This design was run with a modified .lib file in place of the original IHP SG13G2 PDK's. Gate delays, capacitances and power were changed (see the excerpt below), so these are not the results of the original IHP SG13G2. The PDK's .lef, .gds and wire RC files are unchanged.

[config.mk]
export PLATFORM = ihp-sg13g2
export DESIGN_NAME = sad_ctrl
export DESIGN_NICKNAME = d
export VERILOG_FILES = /design/src/rtl/sad_ctrl.sv
export SDC_FILE = /design/constraint.sdc
export NUM_CORES = 1
export LEC_CHECK = 0
export ABC_AREA = 0
export BUFFER_PORTS_ARGS = -buffer_cell sg13g2_buf_2
export CAP_MARGIN = 20
export CORE_AREA = 20 20 83 86
export DETAILED_ROUTE_END_ITERATION = 7
export DIE_AREA = 0 0 103 106
export LIB_FILES = /design/modified/sg13g2_stdcell_typ_1p20V_25C.lib
export PLACE_DENSITY = 0.73
export SKIP_CTS_REPAIR_TIMING = 1
export SYNTH_ARGS = -nofsm -noshare
export SYNTH_HDL_FRONTEND = slang
export SYNTH_SLANG_ARGS = --single-unit
export TNS_END_PERCENT = 50
[constraint.sdc]
create_clock -name clk -period 1.6 [get_ports clk]
set_input_delay 0.24 -clock clk [delete_from_list [all_inputs] [get_ports clk]]
set_output_delay 0.24 -clock clk [all_outputs]
set_load 0.01 [all_outputs]
[src/rtl/sad_ctrl.sv]
// sad_ctrl: control FSM for a sum-of-absolute-differences datapath.
// Each run clears the index and accumulator, then loops CHECK -> [WAIT] -> ACC
// while the datapath reports index < 256. It finishes with STORE and DONE. A
// watchdog counts ACC iterations and ends the run in ERR if the limit is reached.
//
// Parameters
//   MEM_LAT   : sample memory read latency (0 or 1); 1 inserts a WAIT per iteration
//   MAX_ITER  : watchdog limit on ACC iterations per run
// Ports
//   clk, rst      : clock, asynchronous active-high reset
//   go            : start request (sampled in IDLE only)
//   abort         : cancel run (honoured in INIT/CHECK/WAIT/ACC)
//   sad_clr_req   : clear request for the result register (IDLE only)
//   i_lt_256      : datapath status, index below 256
//   i_inc, i_clr  : index increment / clear
//   sum_ld, sum_clr     : accumulator load / clear
//   sadreg_ld, sadreg_clr : result register load / clear (sadreg_clr is combinational)
//   busy          : high outside IDLE
//   done, err     : one-cycle completion / watchdog pulses
module sad_ctrl #(
  parameter int unsigned MEM_LAT  = 0,
  parameter int unsigned MAX_ITER = 256
) (
  input  logic clk,
  input  logic rst,
  input  logic go,
  input  logic abort,
  input  logic sad_clr_req,
  input  logic i_lt_256,
  output logic i_inc,
  output logic i_clr,
  output logic sum_ld,
  output logic sum_clr,
  output logic sadreg_ld,
  output logic sadreg_clr,
  output logic busy,
  output logic done,
  output logic err
);

  localparam int unsigned CW = $clog2(MAX_ITER) + 1;

  typedef enum logic [2:0] {
    S_IDLE, S_INIT, S_CHECK, S_WAIT, S_ACC, S_STORE, S_DONE, S_ERR
  } state_t;

  state_t          state;
  logic [CW-1:0]   iter;
  logic [7:0]      outs_q;

  // Moore output decode, bit order {busy,i_clr,sum_clr,sum_ld,i_inc,sadreg_ld,done,err}
  function automatic logic [7:0] outs_of(input state_t s);
    logic [7:0] o;
    o = 8'b0000_0000;
    case (s)
      S_INIT:          o = 8'b1110_0000;
      S_CHECK, S_WAIT: o = 8'b1000_0000;
      S_ACC:           o = 8'b1001_1000;
      S_STORE:         o = 8'b1000_0100;
      S_DONE:          o = 8'b1000_0010;
      S_ERR:           o = 8'b1000_0001;
      default:         o = 8'b0000_0000;
    endcase
    return o;
  endfunction

  // Next-state rules; abort outranks every CHECK transition
  function automatic state_t next_of(input state_t s, input logic req,
                                     input logic cancel, input logic more,
                                     input logic [CW-1:0] cnt);
    state_t n;
    n = s;
    case (s)
      S_IDLE:  if (req) n = S_INIT;
      S_INIT:  n = cancel ? S_IDLE : S_CHECK;
      S_CHECK: begin
        if (cancel)                     n = S_IDLE;
        else if (!more)                 n = S_STORE;
        else if (cnt < CW'(MAX_ITER))   n = (MEM_LAT != 0) ? S_WAIT : S_ACC;
        else                            n = S_ERR;
      end
      S_WAIT:  n = cancel ? S_IDLE : S_ACC;
      S_ACC:   n = cancel ? S_IDLE : S_CHECK;
      S_STORE: n = S_DONE;
      S_DONE:  n = S_IDLE;
      S_ERR:   n = S_IDLE;
      default: n = S_IDLE;
    endcase
    return n;
  endfunction

  // State, registered outputs (decoded from the state being entered) and watchdog counter
  always_ff @(posedge clk or posedge rst) begin
    if (rst) begin
      state  <= S_IDLE;
      outs_q <= 8'b0000_0000;
      iter   <= '0;
    end else begin
      state  <= next_of(state, go, abort, i_lt_256, iter);
      outs_q <= outs_of(next_of(state, go, abort, i_lt_256, iter));
      if (state == S_INIT) begin
        iter <= '0;
      end else if (state == S_ACC && iter != CW'(MAX_ITER)) begin
        iter <= iter + CW'(1);
      end
    end
  end

  assign {busy, i_clr, sum_clr, sum_ld, i_inc, sadreg_ld, done, err} = outs_q;

  // Clear request passes straight through while idle; forced low during reset
  assign sadreg_clr = !rst && (state == S_IDLE) && sad_clr_req;

endmodule

[ihp-sg13g2_excerpts/config.mk]
# Excerpt of ihp-sg13g2/config.mk
# The design's config.mk overrides what is set with ?=.
export DONT_USE_CELLS += \
sg13g2_lgcp_1 \
sg13g2_sighold \
sg13g2_slgcp_1 \
sg13g2_dfrbp_2
export CORE_MARGIN ?= 17.5
export PLACE_DENSITY ?= 0.65
export MIN_ROUTING_LAYER    ?= Metal2
export MAX_ROUTING_LAYER    ?= Metal5
[ihp-sg13g2_excerpts/tech.lef]
# Excerpt of ihp-sg13g2/lef/sg13g2_tech.lef
LAYER Metal2
  TYPE ROUTING ;
  DIRECTION VERTICAL ;
  PITCH 0.48 ;
  WIDTH 0.20 ;
END Metal2
LAYER Metal3
  TYPE ROUTING ;
  DIRECTION HORIZONTAL ;
  PITCH 0.42 ;
  WIDTH 0.20 ;
END Metal3
LAYER Metal4
  TYPE ROUTING ;
  DIRECTION VERTICAL ;
  PITCH 0.48 ;
  WIDTH 0.20 ;
END Metal4
LAYER Metal5
  TYPE ROUTING ;
  DIRECTION HORIZONTAL ;
  PITCH 0.42 ;
  WIDTH 0.20 ;
END Metal5
# Excerpt of ihp-sg13g2/lef/sg13g2_stdcell.lef
SITE CoreSite
  CLASS CORE ;
  SIZE 0.48 BY 3.78 ;
END CoreSite
[ihp-sg13g2_excerpts/setRC.tcl]
# Excerpt of ihp-sg13g2/setRC.tcl
# kohm/um and pF/um, for estimates until the routed wires are extracted.
set_layer_rc -layer Metal2 -resistance 2.53519E-03 -capacitance 1.69121E-04
set_layer_rc -layer Metal3 -resistance 1.54329E-03 -capacitance 1.82832E-04
set_layer_rc -layer Metal4 -resistance 6.31424E-04 -capacitance 1.66454E-04
set_layer_rc -layer Metal5 -resistance 6.84051E-04 -capacitance 8.57431E-05
set_wire_rc -signal -resistance 2.07259E-03 -capacitance 1.73072E-04
set_wire_rc -clock -resistance 2.48603E-03 -capacitance 1.44812E-04
[ihp-sg13g2_excerpts/modified/cells.lib]
/* Modified .lib (not the original IHP SG13G2 values) */
/* Excerpt of the modified library that the flow read. It holds, for a selection of cell families,
   the type with the most total area after synthesis (run 1). It also covers part of the worst setup
   path after synthesis (run 1). Delay tables are given for some arcs of that path, cut to the rows
   and columns near its slews and loads. The other tables are samples, cut to their first index
   points. Everything else is left out. */
/* /design/modified/sg13g2_stdcell_typ_1p20V_25C.lib (modified) */
library (sg13g2_stdcell_typ_1p20V_25C) {
  delay_model : table_lookup;
  capacitive_load_unit (1,pf);
  leakage_power_unit : "1pW";
  time_unit : "1ns";
  voltage_unit : "1V";
  nom_voltage : 1.2;
  power_lut_template (POWER_7x7ds1) {
    variable_1 : input_transition_time;
    variable_2 : total_output_net_capacitance;
  }
  lu_table_template (TIMING_DELAY_7x7ds1) {
    variable_1 : input_net_transition;
    variable_2 : total_output_net_capacitance;
  }
  power_lut_template (passive_POWER_7x1ds1) {
    variable_1 : input_transition_time;
  }
  cell (sg13g2_a21oi_1) {
    area : 9.072;
    cell_leakage_power : 101.885;
    pin (Y) {
      direction : "output";
      function : "!((A1*A2)+B1)";
      timing () {
        related_pin : "A1";
        timing_sense : negative_unate;
        timing_type : combinational;
        cell_rise (TIMING_DELAY_7x7ds1) {
          index_1 ("0.0186, 0.0966");
          index_2 ("0.001, 0.0234");
          values ( \
            "0.050663, 0.192999", \
            "0.0784596, 0.228055" \
          );
        }
      }
    }
    pin (A1) {
      direction : "input";
      capacitance : 0.00346601;
    }
    pin (A2) {
      direction : "input";
      capacitance : 0.00350691;
    }
    pin (B1) {
      direction : "input";
      capacitance : 0.00331003;
    }
  }
  cell (sg13g2_and3_1) {
    area : 12.7008;
    cell_leakage_power : 130.529;
    pin (X) {
      direction : "output";
      function : "(A*B*C)";
    }
    pin (A) {
      direction : "input";
      capacitance : 0.00238358;
    }
    pin (B) {
      direction : "input";
      capacitance : 0.00236355;
    }
    pin (C) {
      direction : "input";
      capacitance : 0.00237113;
    }
  }
  cell (sg13g2_and4_1) {
    area : 14.5152;
    pin (X) {
      direction : "output";
      function : "(A*B*C*D)";
      timing () {
        related_pin : "C";
        timing_sense : positive_unate;
        timing_type : combinational;
        cell_rise (TIMING_DELAY_7x7ds1) {
          index_1 ("0.174, 0.3294");
          index_2 ("0.001, 0.0234, 0.039");
          values ( \
            "0.202261, 0.294532, 0.344195", \
            "0.239289, 0.335002, 0.385049" \
          );
        }
      }
    }
    pin (A) {
      direction : "input";
      capacitance : 0.00222758;
    }
    pin (B) {
      direction : "input";
      capacitance : 0.00234604;
    }
    pin (C) {
      direction : "input";
      capacitance : 0.00234172;
    }
    pin (D) {
      direction : "input";
      capacitance : 0.0023492;
    }
  }
  cell (sg13g2_buf_16) {
    area : 45.36;
    cell_leakage_power : 928.211;
    pin (X) {
      direction : "output";
      function : "A";
      timing () {
        related_pin : "A";
        timing_sense : positive_unate;
        timing_type : combinational;
        cell_rise (TIMING_DELAY_7x7ds1) {
          index_1 ("0.0186, 0.0966, 0.174");
          index_2 ("0.001, 0.3744");
          values ( \
            "0.0638053, 0.148134", \
            "0.106715, 0.192405", \
            "0.13455, 0.222537" \
          );
        }
      }
    }
    pin (A) {
      direction : "input";
      capacitance : 0.0161974;
    }
  }
  cell (sg13g2_dfrbpq_1) {
    area : 48.9888;
    cell_leakage_power : 439.044;
    pin (Q) {
      direction : "output";
      function : "IQ";
      timing () {
        related_pin : "CLK";
        timing_sense : non_unate;
        timing_type : rising_edge;
        cell_rise (TIMING_DELAY_7x7ds1) {
          index_1 ("0.0186, 0.0966, 0.174");
          index_2 ("0.001, 0.0234");
          values ( \
            "0.190701, 0.270298", \
            "0.236537, 0.316836", \
            "0.267853, 0.348005" \
          );
        }
      }
    }
    pin (CLK) {
      direction : "input";
      capacitance : 0.00271429;
      internal_power () {
        rise_power (passive_POWER_7x1ds1) {
          index_1 ("0.0186, 0.0966");
          values ( \
            "0.013698, 0.013219" \
          );
        }
      }
    }
    pin (D) {
      direction : "input";
      capacitance : 0.00139123;
    }
    pin (RESET_B) {
      direction : "input";
      capacitance : 0.00498493;
    }
    ff (IQ,IQN) {
      clear : "RESET_B'";
      clocked_on : "CLK";
      next_state : "D";
    }
  }
  cell (sg13g2_inv_1) {
    area : 5.4432;
    cell_leakage_power : 55.4428;
    pin (Y) {
      direction : "output";
      function : "!(A)";
      timing () {
        related_pin : "A";
        timing_sense : negative_unate;
        timing_type : combinational;
        cell_rise (TIMING_DELAY_7x7ds1) {
          index_1 ("0.0186, 0.0966, 0.174");
          index_2 ("0.0648, 0.108");
          values ( \
            "0.173578, 0.277447", \
            "0.212237, 0.3162", \
            "0.248779, 0.353094" \
          );
        }
      }
    }
    pin (A) {
      direction : "input";
      capacitance : 0.00252336;
    }
  }
  cell (sg13g2_nand2b_1) {
    area : 9.072;
    cell_leakage_power : 131.19;
    pin (Y) {
      direction : "output";
      function : "!(!A_N*B)";
      timing () {
        related_pin : "A_N";
        timing_sense : positive_unate;
        timing_type : combinational;
        cell_rise (TIMING_DELAY_7x7ds1) {
          index_1 ("0.0186, 0.0966");
          index_2 ("0.001, 0.0234, 0.039");
          values ( \
            "0.0421928, 0.095226, 0.130478", \
            "0.0692073, 0.122703, 0.158106" \
          );
        }
      }
    }
    pin (A_N) {
      direction : "input";
      capacitance : 0.00210765;
    }
    pin (B) {
      direction : "input";
      capacitance : 0.00284385;
    }
  }
  cell (sg13g2_nor2_1) {
    area : 7.2576;
    cell_leakage_power : 70.485;
    pin (Y) {
      direction : "output";
      function : "!(A+B)";
      timing () {
        related_pin : "A";
        timing_sense : negative_unate;
        timing_type : combinational;
        cell_rise (TIMING_DELAY_7x7ds1) {
          index_1 ("0.0186, 0.0966");
          index_2 ("0.001, 0.0234");
          values ( \
            "0.0478206, 0.197125", \
            "0.0747961, 0.232606" \
          );
        }
      }
      internal_power () {
        related_pin : "B";
        rise_power (POWER_7x7ds1) {
          index_1 ("0.0186, 0.0966, 0.174");
          index_2 ("0.001, 0.0234");
          values ( \
            "0.00221144, 0.00262507", \
            "0.00212886, 0.0023743", \
            "0.00228141, 0.00235241" \
          );
        }
      }
    }
    pin (A) {
      direction : "input";
      capacitance : 0.00370963;
    }
    pin (B) {
      direction : "input";
      capacitance : 0.00356125;
    }
  }
  cell (sg13g2_o21ai_1) {
    area : 9.072;
    cell_leakage_power : 105.111;
    pin (Y) {
      direction : "output";
      function : "!((A1+A2)*B1)";
      timing () {
        related_pin : "A1";
        timing_sense : negative_unate;
        timing_type : combinational;
        cell_rise (TIMING_DELAY_7x7ds1) {
          index_1 ("0.0186, 0.0966");
          index_2 ("0.001, 0.0234, 0.039");
          values ( \
            "0.0661731, 0.221391, 0.327674", \
            "0.0943948, 0.253472, 0.360035" \
          );
        }
      }
    }
    pin (A1) {
      direction : "input";
      capacitance : 0.00384357;
    }
    pin (A2) {
      direction : "input";
      capacitance : 0.00380828;
    }
    pin (B1) {
      direction : "input";
      capacitance : 0.00365898;
    }
  }
  cell (sg13g2_or2_1) {
    area : 9.072;
    cell_leakage_power : 80.4265;
    pin (X) {
      direction : "output";
      function : "(A+B)";
      timing () {
        related_pin : "A";
        timing_sense : positive_unate;
        timing_type : combinational;
        cell_rise (TIMING_DELAY_7x7ds1) {
          index_1 ("0.0186, 0.0966");
          index_2 ("0.001, 0.0234");
          values ( \
            "0.0546757, 0.118671", \
            "0.0907245, 0.155227" \
          );
        }
      }
    }
    pin (A) {
      direction : "input";
      capacitance : 0.00254281;
    }
    pin (B) {
      direction : "input";
      capacitance : 0.00236603;
    }
  }
  cell (sg13g2_xnor2_1) {
    area : 14.5152;
    cell_leakage_power : 268.778;
    pin (Y) {
      direction : "output";
      function : "!(A^B)";
      timing () {
        related_pin : "A";
        timing_sense : non_unate;
        timing_type : combinational;
        cell_rise (TIMING_DELAY_7x7ds1) {
          index_1 ("0.0186, 0.0966, 0.174");
          index_2 ("0.001, 0.0234, 0.039");
          values ( \
            "0.0391652, 0.134219, 0.19897", \
            "0.0589952, 0.15738, 0.222393", \
            "0.071314, 0.177384, 0.242959" \
          );
        }
      }
      internal_power () {
        related_pin : "B";
        rise_power (POWER_7x7ds1) {
          index_1 ("0.0186, 0.0966, 0.174");
          index_2 ("0.001, 0.0234, 0.039");
          values ( \
            "0.00859103, 0.00855533, 0.00836042", \
            "0.00822687, 0.00839713, 0.00835575", \
            "0.00823289, 0.00841218, 0.0083528" \
          );
        }
      }
    }
    pin (A) {
      direction : "input";
      capacitance : 0.00635262;
    }
    pin (B) {
      direction : "input";
      capacitance : 0.00574979;
    }
  }
}
# results with the modified .lib
; Yosys cells after proc, flatten, opt, wreduce, memory -nomap -nowiden
; Cells that the tools add are included.
[classes]
n_div = 0
reduce_logical = 9
n_lt_le_gt_ge = 1
multipliers = 0
n_addsub = 1
eq_ne = 15
n_mux = 10
bitwise = 0
n_shift = 0
[ops]
columns = operator, n
row1 = $pmux W8 S6, 1
row2 = $eq A3 B3 Y1 const B, 8
row3 = $mux W9, 2
row4 = $pmux W3 S6, 1
row5 = $eq A3 B2 Y1 const B, 4
row6 = $add A9 B1 Y9 const B, 1
row7 = $lt A9 B9 Y1 const B, 1
row8 = $mux W3, 3
row9 = $ne A9 B9 Y1 const B, 1
row10 = $eq A3 B1 Y1 const B, 2
row11 = $mux W2, 3
row12 = $reduce_or A2 Y1, 3
row13 = $logic_and A1 B1 Y1, 3
row14 = $logic_not A3 Y1, 1
row15 = $reduce_bool A2 Y1, 1
row16 = $logic_not A1 Y1, 1
[totals]
register_bits = 20
out_inout_bits = 9
memories = 0
rom_bits = 0
latchBits = 0
elab_cells = 39
in_bits = 6
mem_bits_rw = 0

; Longest topological paths before layout
; Gate-level depths: netlist (run 1).
[depth]
word_depth = 8
ltp_mapped = 5
depth_no_buf = 4

; Least setup slack after synthesis (run 1)
; No wires, ideal clock.
[synth_path]
path_kind = input-to-output
from = input port rst
to = output port sadreg_clr
path_stages = 2
path_buffers = 0
t_arrival_ns = 0.748
required_time_ns = 1.360
slack_ns = 0.612
cell_sequence = inv_1 -> and4_1
[synth_via]
elab_chain_len = 3
[synth_lines]
columns = item, line
row1 = from (decl), 25  ; input logic rst,
row2 = $logic_not A1 Y1, 112  ; assign sadreg_clr = !rst && (state == S_IDLE) && sad_clr_req;
row3 = $logic_and A1 B1 Y1 (2 in series), 112
row4 = to (decl), 35  ; output logic sadreg_clr,
; Every way passes these cells.

; Worst setup path after layout (run 1)
[layout_path]
from = register state[1]
to = output port sadreg_clr
[layout_via]
elab_chain_len = 3
[layout_lines]
columns = item, line
row1 = from (decl), 47  ; state_t state;
row2 = from (signal assigned), 99  ; state <= next_of(state, go, abort, i_lt_256, iter);
row3 = $logic_not A3 Y1, 112
row4 = $logic_and A1 B1 Y1 (2 in series), 112
; Every way passes these cells.

; The excerpt's cells in the synthesized netlist (run 1)
[synth_cells_by_type]
columns = cell, n, area_um2
row1 = dfrbpq_1, 18, 881.8
row2 = xnor2_1, 8, 116.1
row3 = nor2_1, 15, 108.9
row4 = inv_1, 9, 49.0
row5 = a21oi_1, 5, 45.4
row6 = buf_16, 1, 45.4
row7 = o21ai_1, 4, 36.3
row8 = nand2b_1, 3, 27.2
row9 = or2_1, 3, 27.2
row10 = and3_1, 2, 25.4
row11 = and4_1, 1, 14.5
row12 = types not in the excerpt (15), 30, 313.8
row13 = all cells, 99, 1690.9

; Slew, load and delay along the worst setup path after synthesis (run 1)
; No wires, ideal clock.
[synth_launch]
path_kind = input-to-output
input_arrival_ns = 0.2400
[synth_path_arcs]
columns = cell, arc, edges, in_slew_ns, fanout, output_load_pF, cell_delay_ns, t_out_ns
row1 = inv_1, A -> Y, fall -> rise, 0.0000, 19, 0.0923, 0.2304, 0.4704
row2 = and4_1, C -> X, rise -> rise, 0.3282, 1, 0.0100, 0.2774, 0.7479
[synth_capture]
t_arrival_ns = 0.7479
required_time_ns = 1.3600
slack_ns = 0.6121

# results with the modified .lib
==> results_dict.tcl, run 1 <==
set metrics [dict create \
    finalNetCount 125 \
    clock_latency_ps 220 \
    metal2Wirelength_um 1460 \
    setup_violations 0 \
    worstMarginPinSlew_ps 306 \
    ys_types 26 \
    final_area_sq_um 1810 \
    worstPathArrival_ps 1170 \
    hp-class "primary input to flip-flop" \
    clk_pin_slew_worst_paths_ps 60 \
    final-hold-violation-count 0 \
    fin_crit_sh_pct 87.8 \
    die_h_um 106 \
    grt_max_degree 9 \
    fp.dieW_um 103 \
    grt_setup_unrepaired "no" \
    period_minus_slack_ps 1410 \
    clkPwrFrac_pct 10.6 \
    grt_first_pass_wirelength_um 4460 \
    grt_use_total_pct 3.93 \
    power_density_nw_per_um2 773 \
    p_sw_uw 342 \
    crit_path_start_kind "flip-flop" \
    synth_area_sq_um 1690 \
    intPower_uw 1060 \
    finalPower_uw 1400 \
    wl_metal3_um 1150 \
    diodes 0 \
    yosysWarnings 1 \
    io_pins 15 \
    leakagePower_uw 0.116 \
    numCtsBuffers 5 \
    htreeDepth 2 \
    drtAntennaViolNets 0 \
    fmax_mhz 711 \
    crit_start "state[1]" \
    crit_path_end_kind "output pin" \
    num_vias 739 \
    antenna_found_initial 0 \
    wirelength_um 2730 \
    cap_violations 0 \
    sequentialPowerShare_pct 67.4 \
    cp.required_ps 1360 \
    synthFlopType "dfrbpq_1" \
    clock_sinks 18 \
    r2r_start "state[2]" \
    cts_tree "built" \
    synth_seq_cells 18 \
    syn2layout_area_growth_pct 7.19 \
    vdd_drop_max_mv 5.31 \
    die_area_sq_um 10900 \
    crit_type "flip-flop to output pin" \
    rr_endpoint "iter[6]" \
    drv_slew 0 \
    first_global_vias 693 \
    tap_cells 0 \
    clockBufferDepth 2 \
    drc 0 \
    vias_per_cell 6.21 \
    drv_fanout 0 \
    rows 16 \
    ys_seq_area_share_pct 52.1 \
    combPwrFrac_pct 22.0 \
    synth_nets 105 \
    grt-ovfl-total 0 \
    syn_inst 99 \
    firstDrtPassIters 4 \
    gp_congestion 0.487 \
    avgSynthCellArea_sq_um 17.1 \
    reg2reg_depth 4 \
    path_max_fanout 8 \
    drive_above_1_share_pct 17.6 \
    swShare_pct 24.4 \
    wire_per_inst_um 22.9 \
    placed_area_sq_um 1760 \
    initialDrtViolationCount 82 \
    status "finished, final reports clean" \
    r2r_slack_ps 410 \
    tns_ps 0 \
    dpl.hpwl_um 2050 \
    portBuffers 14 \
    clockRootBuffer "buf_2" \
    coreArea_sq_um 3770 \
    relSlewSlack_pct 87.8 \
    dr_wl_metal4_um 127 \
    skew_ps 11.4 \
    initial_utilization_pct 44.8 \
    worstSetupEndpoint "sadreg_clr" \
]
[worst min path at each step]
| stage | start | slack [ps] | to | depth (start not counted) |
|---|---|---|---|---|
| 3_5_place_dp | iter[3] | 360 | iter[3] | 2 |
| 5_1_grt | i_lt_256 | 210 | outs_q[0] | 2 |
| 3_3_place_gp | iter[3] | 360 | iter[3] | 2 |
| 2_1_floorplan | abort | 340 | outs_q[7] | 1 |
| 6_report | i_lt_256 | 230 | outs_q[0] | 2 |
| 4_1_cts | i_lt_256 | 220 | outs_q[0] | 2 |
[cell type report]
type / count / area [sq um]
timing repair buffer: 19 / 163
inverter: 10 / 56.2
clock inverter: 2 / 10.9
clock buffer: 5 / 45.4
fill: 230 / 1960
multi-input combinational: 65 / 655
sequential: 18 / 882
[placed cells by master (no fill, tap or decap), types with 3 or more instances in the layout]
cell type,synthesis,final
dfrbpq_1,18,18
xnor2_1,8,8
nor4_1,7,7
o21ai_1,4,4
a21oi_1,5,5
nand2b_1,3,3
nor2_1,15,15
nor3_1,4,4
or2_1,3,3
inv_1,9,11
buf_1,2,5
buf_2,1,19
[state kept, by name, summed over array words and instances (netlist names)]
register / flops
outs_q: 6
iter: 9
state: 3
[kinds of logic (layout without fill, tap and decap cells)]
logic type | Yosys count | after routing | synth area share [%]
AND/OR/NAND/NOR | 44 | 44 | 24.1
flip-flops | 18 | 18 | 52.1
AO/OA/AOI/OAI | 13 | 13 | 7.72
buffers and inverters | 16 | 36 | 9.12
XOR/XNOR | 8 | 8 | 6.87
[worst max-delay path: stages (launching register included)]
cell and delay, ps:
dfrbpq_1 290, buf_1 210, nor2_1 150, and4_1 200, buf_2 100
[layer usage]
layer   track usage, %  share of wire (%)
Metal2            11.2                 53
Metal3            5.43                 42
Metal4               0                4.7
Metal5               0                  0
[power groups by stage]
stage / registers (uW) / logic [uW] / clock network (uW)
2_1_floorplan: 942 / 265 / 0
3_3_place_gp: 955 / 299 / 0
3_5_place_dp: 958 / 308 / 0
4_1_cts: 943 / 310 / 153
5_1_grt: 952 / 351 / 170
6_report: 944 / 309 / 148
[cell usage after synthesis (2+ instances only)]
library cell | count | area, sq um
nand2b_1 | 3 | 27.2
and3_1 | 2 | 25.4
dfrbpq_1 | 18 | 882
or2_1 | 3 | 27.2
inv_1 | 9 | 49.0
nand3_1 | 2 | 18.1
buf_4 | 2 | 29.0
nor2_1 | 15 | 109
xnor2_1 | 8 | 116
nand2_1 | 2 | 14.5
nor4_1 | 7 | 76.2
o21ai_1 | 4 | 36.3
buf_1 | 2 | 14.5
nor3_1 | 4 | 36.3
a22oi_1 | 2 | 21.7
a21oi_1 | 5 | 45.4
nand4_1 | 2 | 21.8
[through the flow]
stage	std cells	hold WS [ps]	setup slack (ps)	utilization [%]
floorplan	99	340	612	-
global placement	112	357	440	46.5
detailed placement	112	359	449	46.5
CTS	119	216	192	48.0
global route	119	212	107	48.0
finish	119	231	194	48.0
Power figures use the tool's default switching activity.
==> run 2: changes to the inputs <==
--- a/config.mk
+++ b/config.mk
@@ -9,6 +9,7 @@
 export BUFFER_PORTS_ARGS = -buffer_cell sg13g2_buf_2
 export CAP_MARGIN = 20
 export CORE_AREA = 20 20 83 86
+export CTS_BUF_LIST = sg13g2_buf_4
 export DETAILED_ROUTE_END_ITERATION = 7
 export DIE_AREA = 0 0 103 106
 export LIB_FILES = /design/modified/sg13g2_stdcell_typ_1p20V_25C.lib
# results with the modified .lib
==> results_dict.tcl, run 2 (synthesized netlist as in run 1, its figures left out) <==
set metrics [dict create \
    status "finished, final reports clean" \
    timing.hold.ws_ps 235 \
    grt-ovfl-total 0 \
    wirelength_um 2750 \
    final-seq-area_sq_um 882 \
    die_h_um 106 \
    p_sw_uw 346 \
    setup_violations 0 \
    final_common_cell "dfrbpq_1" \
    tns_ps 0 \
    drive_above_1_share_pct 17.6 \
    initial_utilization_pct 44.8 \
    grt_setup_unrepaired "no" \
    vdd_drop_max_mv 5.55 \
    initialDrtViolationCount 82 \
    firstDrtPassIters 4 \
    fp.dieW_um 103 \
    clock_latency_ps 220 \
    antenna_found_initial 0 \
    skew_ps 7.23 \
    drc 0 \
    sequentialPowerShare_pct 65.3 \
    grt_first_pass_wirelength_um 4450 \
    slowest_delay_ps 280 \
    num_vias 735 \
    clockBufferDepth 2 \
    path_cells "buf_1, nor2_1, and4_1, buf_2" \
    hp-class "primary input to flip-flop" \
    drtAntennaViolNets 0 \
    fmax_mhz 718 \
    worstPathArrival_ps 1150 \
    path_max_fanout 8 \
    crit_path_end_kind "output pin" \
    numCtsBuffers 5 \
    intPower_uw 1100 \
    clk_pin_slew_worst_paths_ps 40 \
    io_pins 15 \
    cp.required_ps 1360 \
    largestRegisters "iter (9), outs_q (6), state (3)" \
    rows 16 \
    combPwrFrac_pct 21.2 \
    multiInputGateArea_sq_um 655 \
    period_minus_slack_ps 1390 \
    grt_use_total_pct 3.94 \
    path_delay_family "simple AND/OR/NAND/NOR gates" \
    clockRootBuffer "buf_4" \
    first_global_vias 698 \
    cts_tree "built" \
    drv_slew 0 \
    clkPwrFrac_pct 13.5 \
    crit_type "flip-flop to output pin" \
    portBuffers 14 \
    crit_path_top_delay_cell "dfrbpq_1" \
    cap_violations 0 \
    top_register "iter" \
    vias_per_cell 6.18 \
    dpl.hpwl_um 2050 \
    fin_crit_sh_pct 87.1 \
    nFillCells 226 \
    final-hold-violation-count 0 \
    relSlewSlack_pct 87.9 \
    largest_reg_flops 9 \
    worstMarginPinSlew_ps 303 \
    crit_buf_inv 2 \
    grt_max_degree 9 \
    coreArea_sq_um 3770 \
    syn2layout_area_growth_pct 8.80 \
    swShare_pct 23.9 \
    die_area_sq_um 10900 \
    drv_fanout 0 \
    crit_path_start_kind "flip-flop" \
    wire_per_inst_um 23.1 \
    clock_sinks 18 \
    htreeDepth 2 \
    gp_congestion 0.487 \
    diodes 0 \
    final_cell_mix "dfrbpq_1, nor2_1, buf_2, inv_1, xnor2_1" \
    power_density_nw_per_um2 789 \
    leakagePower_uw 0.115 \
    tap_cells 0 \
    finalPower_uw 1450 \
    finalNetCount 125 \
]
## run 2: routing by layer
metal,GRT usage (%),vias up,wire length [um]
Metal1,-,386,-
Metal5,0,-,0
Metal3,5.53,27,1160
Metal4,0,0,157
Metal2,11.1,322,1430
## run 2: path summary, 6_finish.rpt
path | startpoint | end | slack (ps) | depth (start not counted)
setup / recovery | state[1] | sadreg_clr | 210 | 4
hold / removal | i_lt_256 | outs_q[0] | 230 | 2
setup reg to reg | state[2] | iter[6] | 430 | 4
hold reg to reg | iter[3] | iter[3] | 380 | 2
max in group asynchronous | rst | state[1] | 920 | 3
min in group asynchronous | rst | outs_q[4] | 340 | 2
## run 2: worst register-to-register path: stages, from the launching register on
cell and delay (ps):
dfrbpq_1 380, xnor2_1 220, nor4_1 260, xnor2_1 110, nor2_1 50
## run 2: power by group through the flow
| stage | sequential (uW) | combinational [uW] | clock, uW |
|---|---|---|---|
| 3_3_place_gp | 955 | 299 | 0 |
| 5_1_grt | 957 | 350 | 218 |
| 3_5_place_dp | 958 | 308 | 0 |
| 4_1_cts | 948 | 309 | 200 |
| 2_1_floorplan | 942 | 265 | 0 |
| 6_report | 947 | 307 | 196 |
## run 2: final cells by class
type                            instances  share of cell area (%)
Timing Repair Buffer                   19                    8.88
Clock inverter                          2                   0.592
Clock buffer                            5                    3.94
Multi-Input combinational cell         65                    35.6
Sequential cell                        18                    47.9
Inverter                               10                    3.06
## run 2: metrics by stage
step | util [%] | cell area (sq um) | instances | worst slack (ps)
floorplan | - | 1690 | 99 | 612
global placement | 46.5 | 1760 | 112 | 440
detailed placement | 46.5 | 1760 | 112 | 449
CTS | 48.8 | 1840 | 119 | 208
global route | 48.8 | 1840 | 119 | 128
finish | 48.8 | 1840 | 119 | 207
==> run 3: changes to the inputs <==
==> constraint.sdc (replaced) <==
create_clock -name clk -period 1.65 [get_ports clk]
set_input_delay 0.2475 -clock clk [delete_from_list [all_inputs] [get_ports clk]]
set_output_delay 0.2475 -clock clk [all_outputs]
set_load 0.01 [all_outputs]
# results with the modified .lib
==> results_dict.tcl, run 3 (synthesized netlist as in run 1, its figures left out) <==
set metrics [dict create \
    status "finished, final reports clean" \
    wirelength_um 2690 \
    clock_latency_ps 220 \
    worstPathArrival_ps 1130 \
    cp.required_ps 1400 \
    initial_utilization_pct 44.8 \
    nFillCells 230 \
    combPwrFrac_pct 20.9 \
    vdd_drop_max_mv 2.85 \
    drv_fanout 0 \
    fin_crit_sh_pct 83.7 \
    power_density_nw_per_um2 764 \
    timing.hold.ws_ps 248 \
    grt_use_total_pct 3.85 \
    slowest_delay_ps 280 \
    grt-ovfl-total 0 \
    clockRootBuffer "buf_4" \
    drive_above_1_share_pct 17.6 \
    drv_slew 0 \
    fmax_mhz 724 \
    skew_ps 5.30 \
    antenna_found_initial 0 \
    final-hold-violation-count 0 \
    grt_first_pass_wirelength_um 4340 \
    hold_depth 2 \
    swShare_pct 23.8 \
    drc 0 \
    largest_reg_flops 9 \
    clk_pin_slew_worst_paths_ps 50 \
    path_cells "buf_1, nor2_1, and4_1, buf_2" \
    path_delay_family "simple AND/OR/NAND/NOR gates" \
    firstDrtPassIters 4 \
    gp_congestion 0.491 \
    final_cell_mix "dfrbpq_1, nor2_1, buf_2, inv_1, xnor2_1" \
    crit_path_end_kind "output pin" \
    crit_type "flip-flop to output pin" \
    clock_sinks 18 \
    worstMarginPinSlew_ps 347 \
    diodes 0 \
    initialDrtViolationCount 32 \
    coreArea_sq_um 3770 \
    portBuffers 14 \
    crit_path_top_delay_cell "dfrbpq_1" \
    cts_tree "built" \
    syn2layout_area_growth_pct 8.80 \
    num_vias 734 \
    vias_per_cell 6.17 \
    io_pins 15 \
    clkPwrFrac_pct 13.7 \
    fp.dieW_um 103 \
    grt_max_degree 9 \
    largestRegisters "iter (9), outs_q (6), state (3)" \
    path_max_fanout 8 \
    sequentialPowerShare_pct 65.3 \
    hp-class "primary input to flip-flop" \
    setup_violations 0 \
    rows 16 \
    grt_setup_unrepaired "no" \
    path_depth 4 \
    crit_path_start_kind "flip-flop" \
    numCtsBuffers 5 \
    clockBufferDepth 2 \
    cap_violations 0 \
    final_common_cell "dfrbpq_1" \
    finalNetCount 125 \
    wire_per_inst_um 22.6 \
    reg2reg_depth 4 \
    drtAntennaViolNets 0 \
    die_h_um 106 \
    htreeDepth 2 \
    period_minus_slack_ps 1380 \
    die_area_sq_um 10900 \
    first_global_vias 718 \
    relSlewSlack_pct 86.2 \
    top_register "iter" \
    p_sw_uw 334 \
    tap_cells 0 \
    crit_buf_inv 2 \
    dpl.hpwl_um 2020 \
    intPower_uw 1070 \
    leakagePower_uw 0.115 \
    tns_ps 0 \
]
[run 3: cell counts in the layout (fill, tap and decap cells not counted)]
Identical to the previous run, type by type.
[run 3: worst reg2reg max path, stage delays in order, from the launching register on]
cell and delay [ps]:
dfrbpq_1 320, buf_1 210, inv_1 90, nor3_2 280, nor2_1 110
[run 3: power by group through the flow]
stage / Sequential [uW] / Combinational [uW] / Clock [uW]
finish: 918 / 294 / 193
global route: 924 / 330 / 222
CTS: 917 / 297 / 201
detailed placement: 927 / 294 / 0
global placement: 924 / 289 / 0
floorplan: 914 / 257 / 0
[run 3: final timing paths]
check | from | endpoint | slack, ps
min in group asynchronous | rst | state[0] | 350
max in group asynchronous | rst | iter[5] | 950
worst min register to register | iter[3] | iter[3] | 380
worst max-delay path | state[1] | sadreg_clr | 270
worst min-delay path | abort | outs_q[7] | 250
worst max register to register | state[0] | iter[4] | 480
[run 3: through the flow]
stage                     setup WS [ps]  cell area, sq um  utilization [%]  cells  power [uW]
after floorplan                     647              1690                -     99        1170
after global placement              528              1760             46.5    112        1210
after detailed placement            509              1760             46.5    112        1220
after CTS                           265              1840             48.8    119        1410
after global routing                175              1840             48.8    119        1480
final                               269              1840             48.8    119        1410
[run 3: routing by layer]
metal | track usage, % | vias up | routed length (um)
Metal5 | 0 | - | 0
Metal3 | 5.60 | 11 | 1160
Metal1 | - | 385 | -
Metal2 | 10.6 | 338 | 1490
Metal4 | 0 | 0 | 46
[run 3: cell type report]
cell class	instances	area [sq um]	area share, %
timing repair buffer	19	163	8.88
multi-input combinational	65	655	35.6
sequential	18	882	47.9
inverter	10	56.2	3.06
clock inverter	2	10.9	0.592
clock buffer	5	72.6	3.94
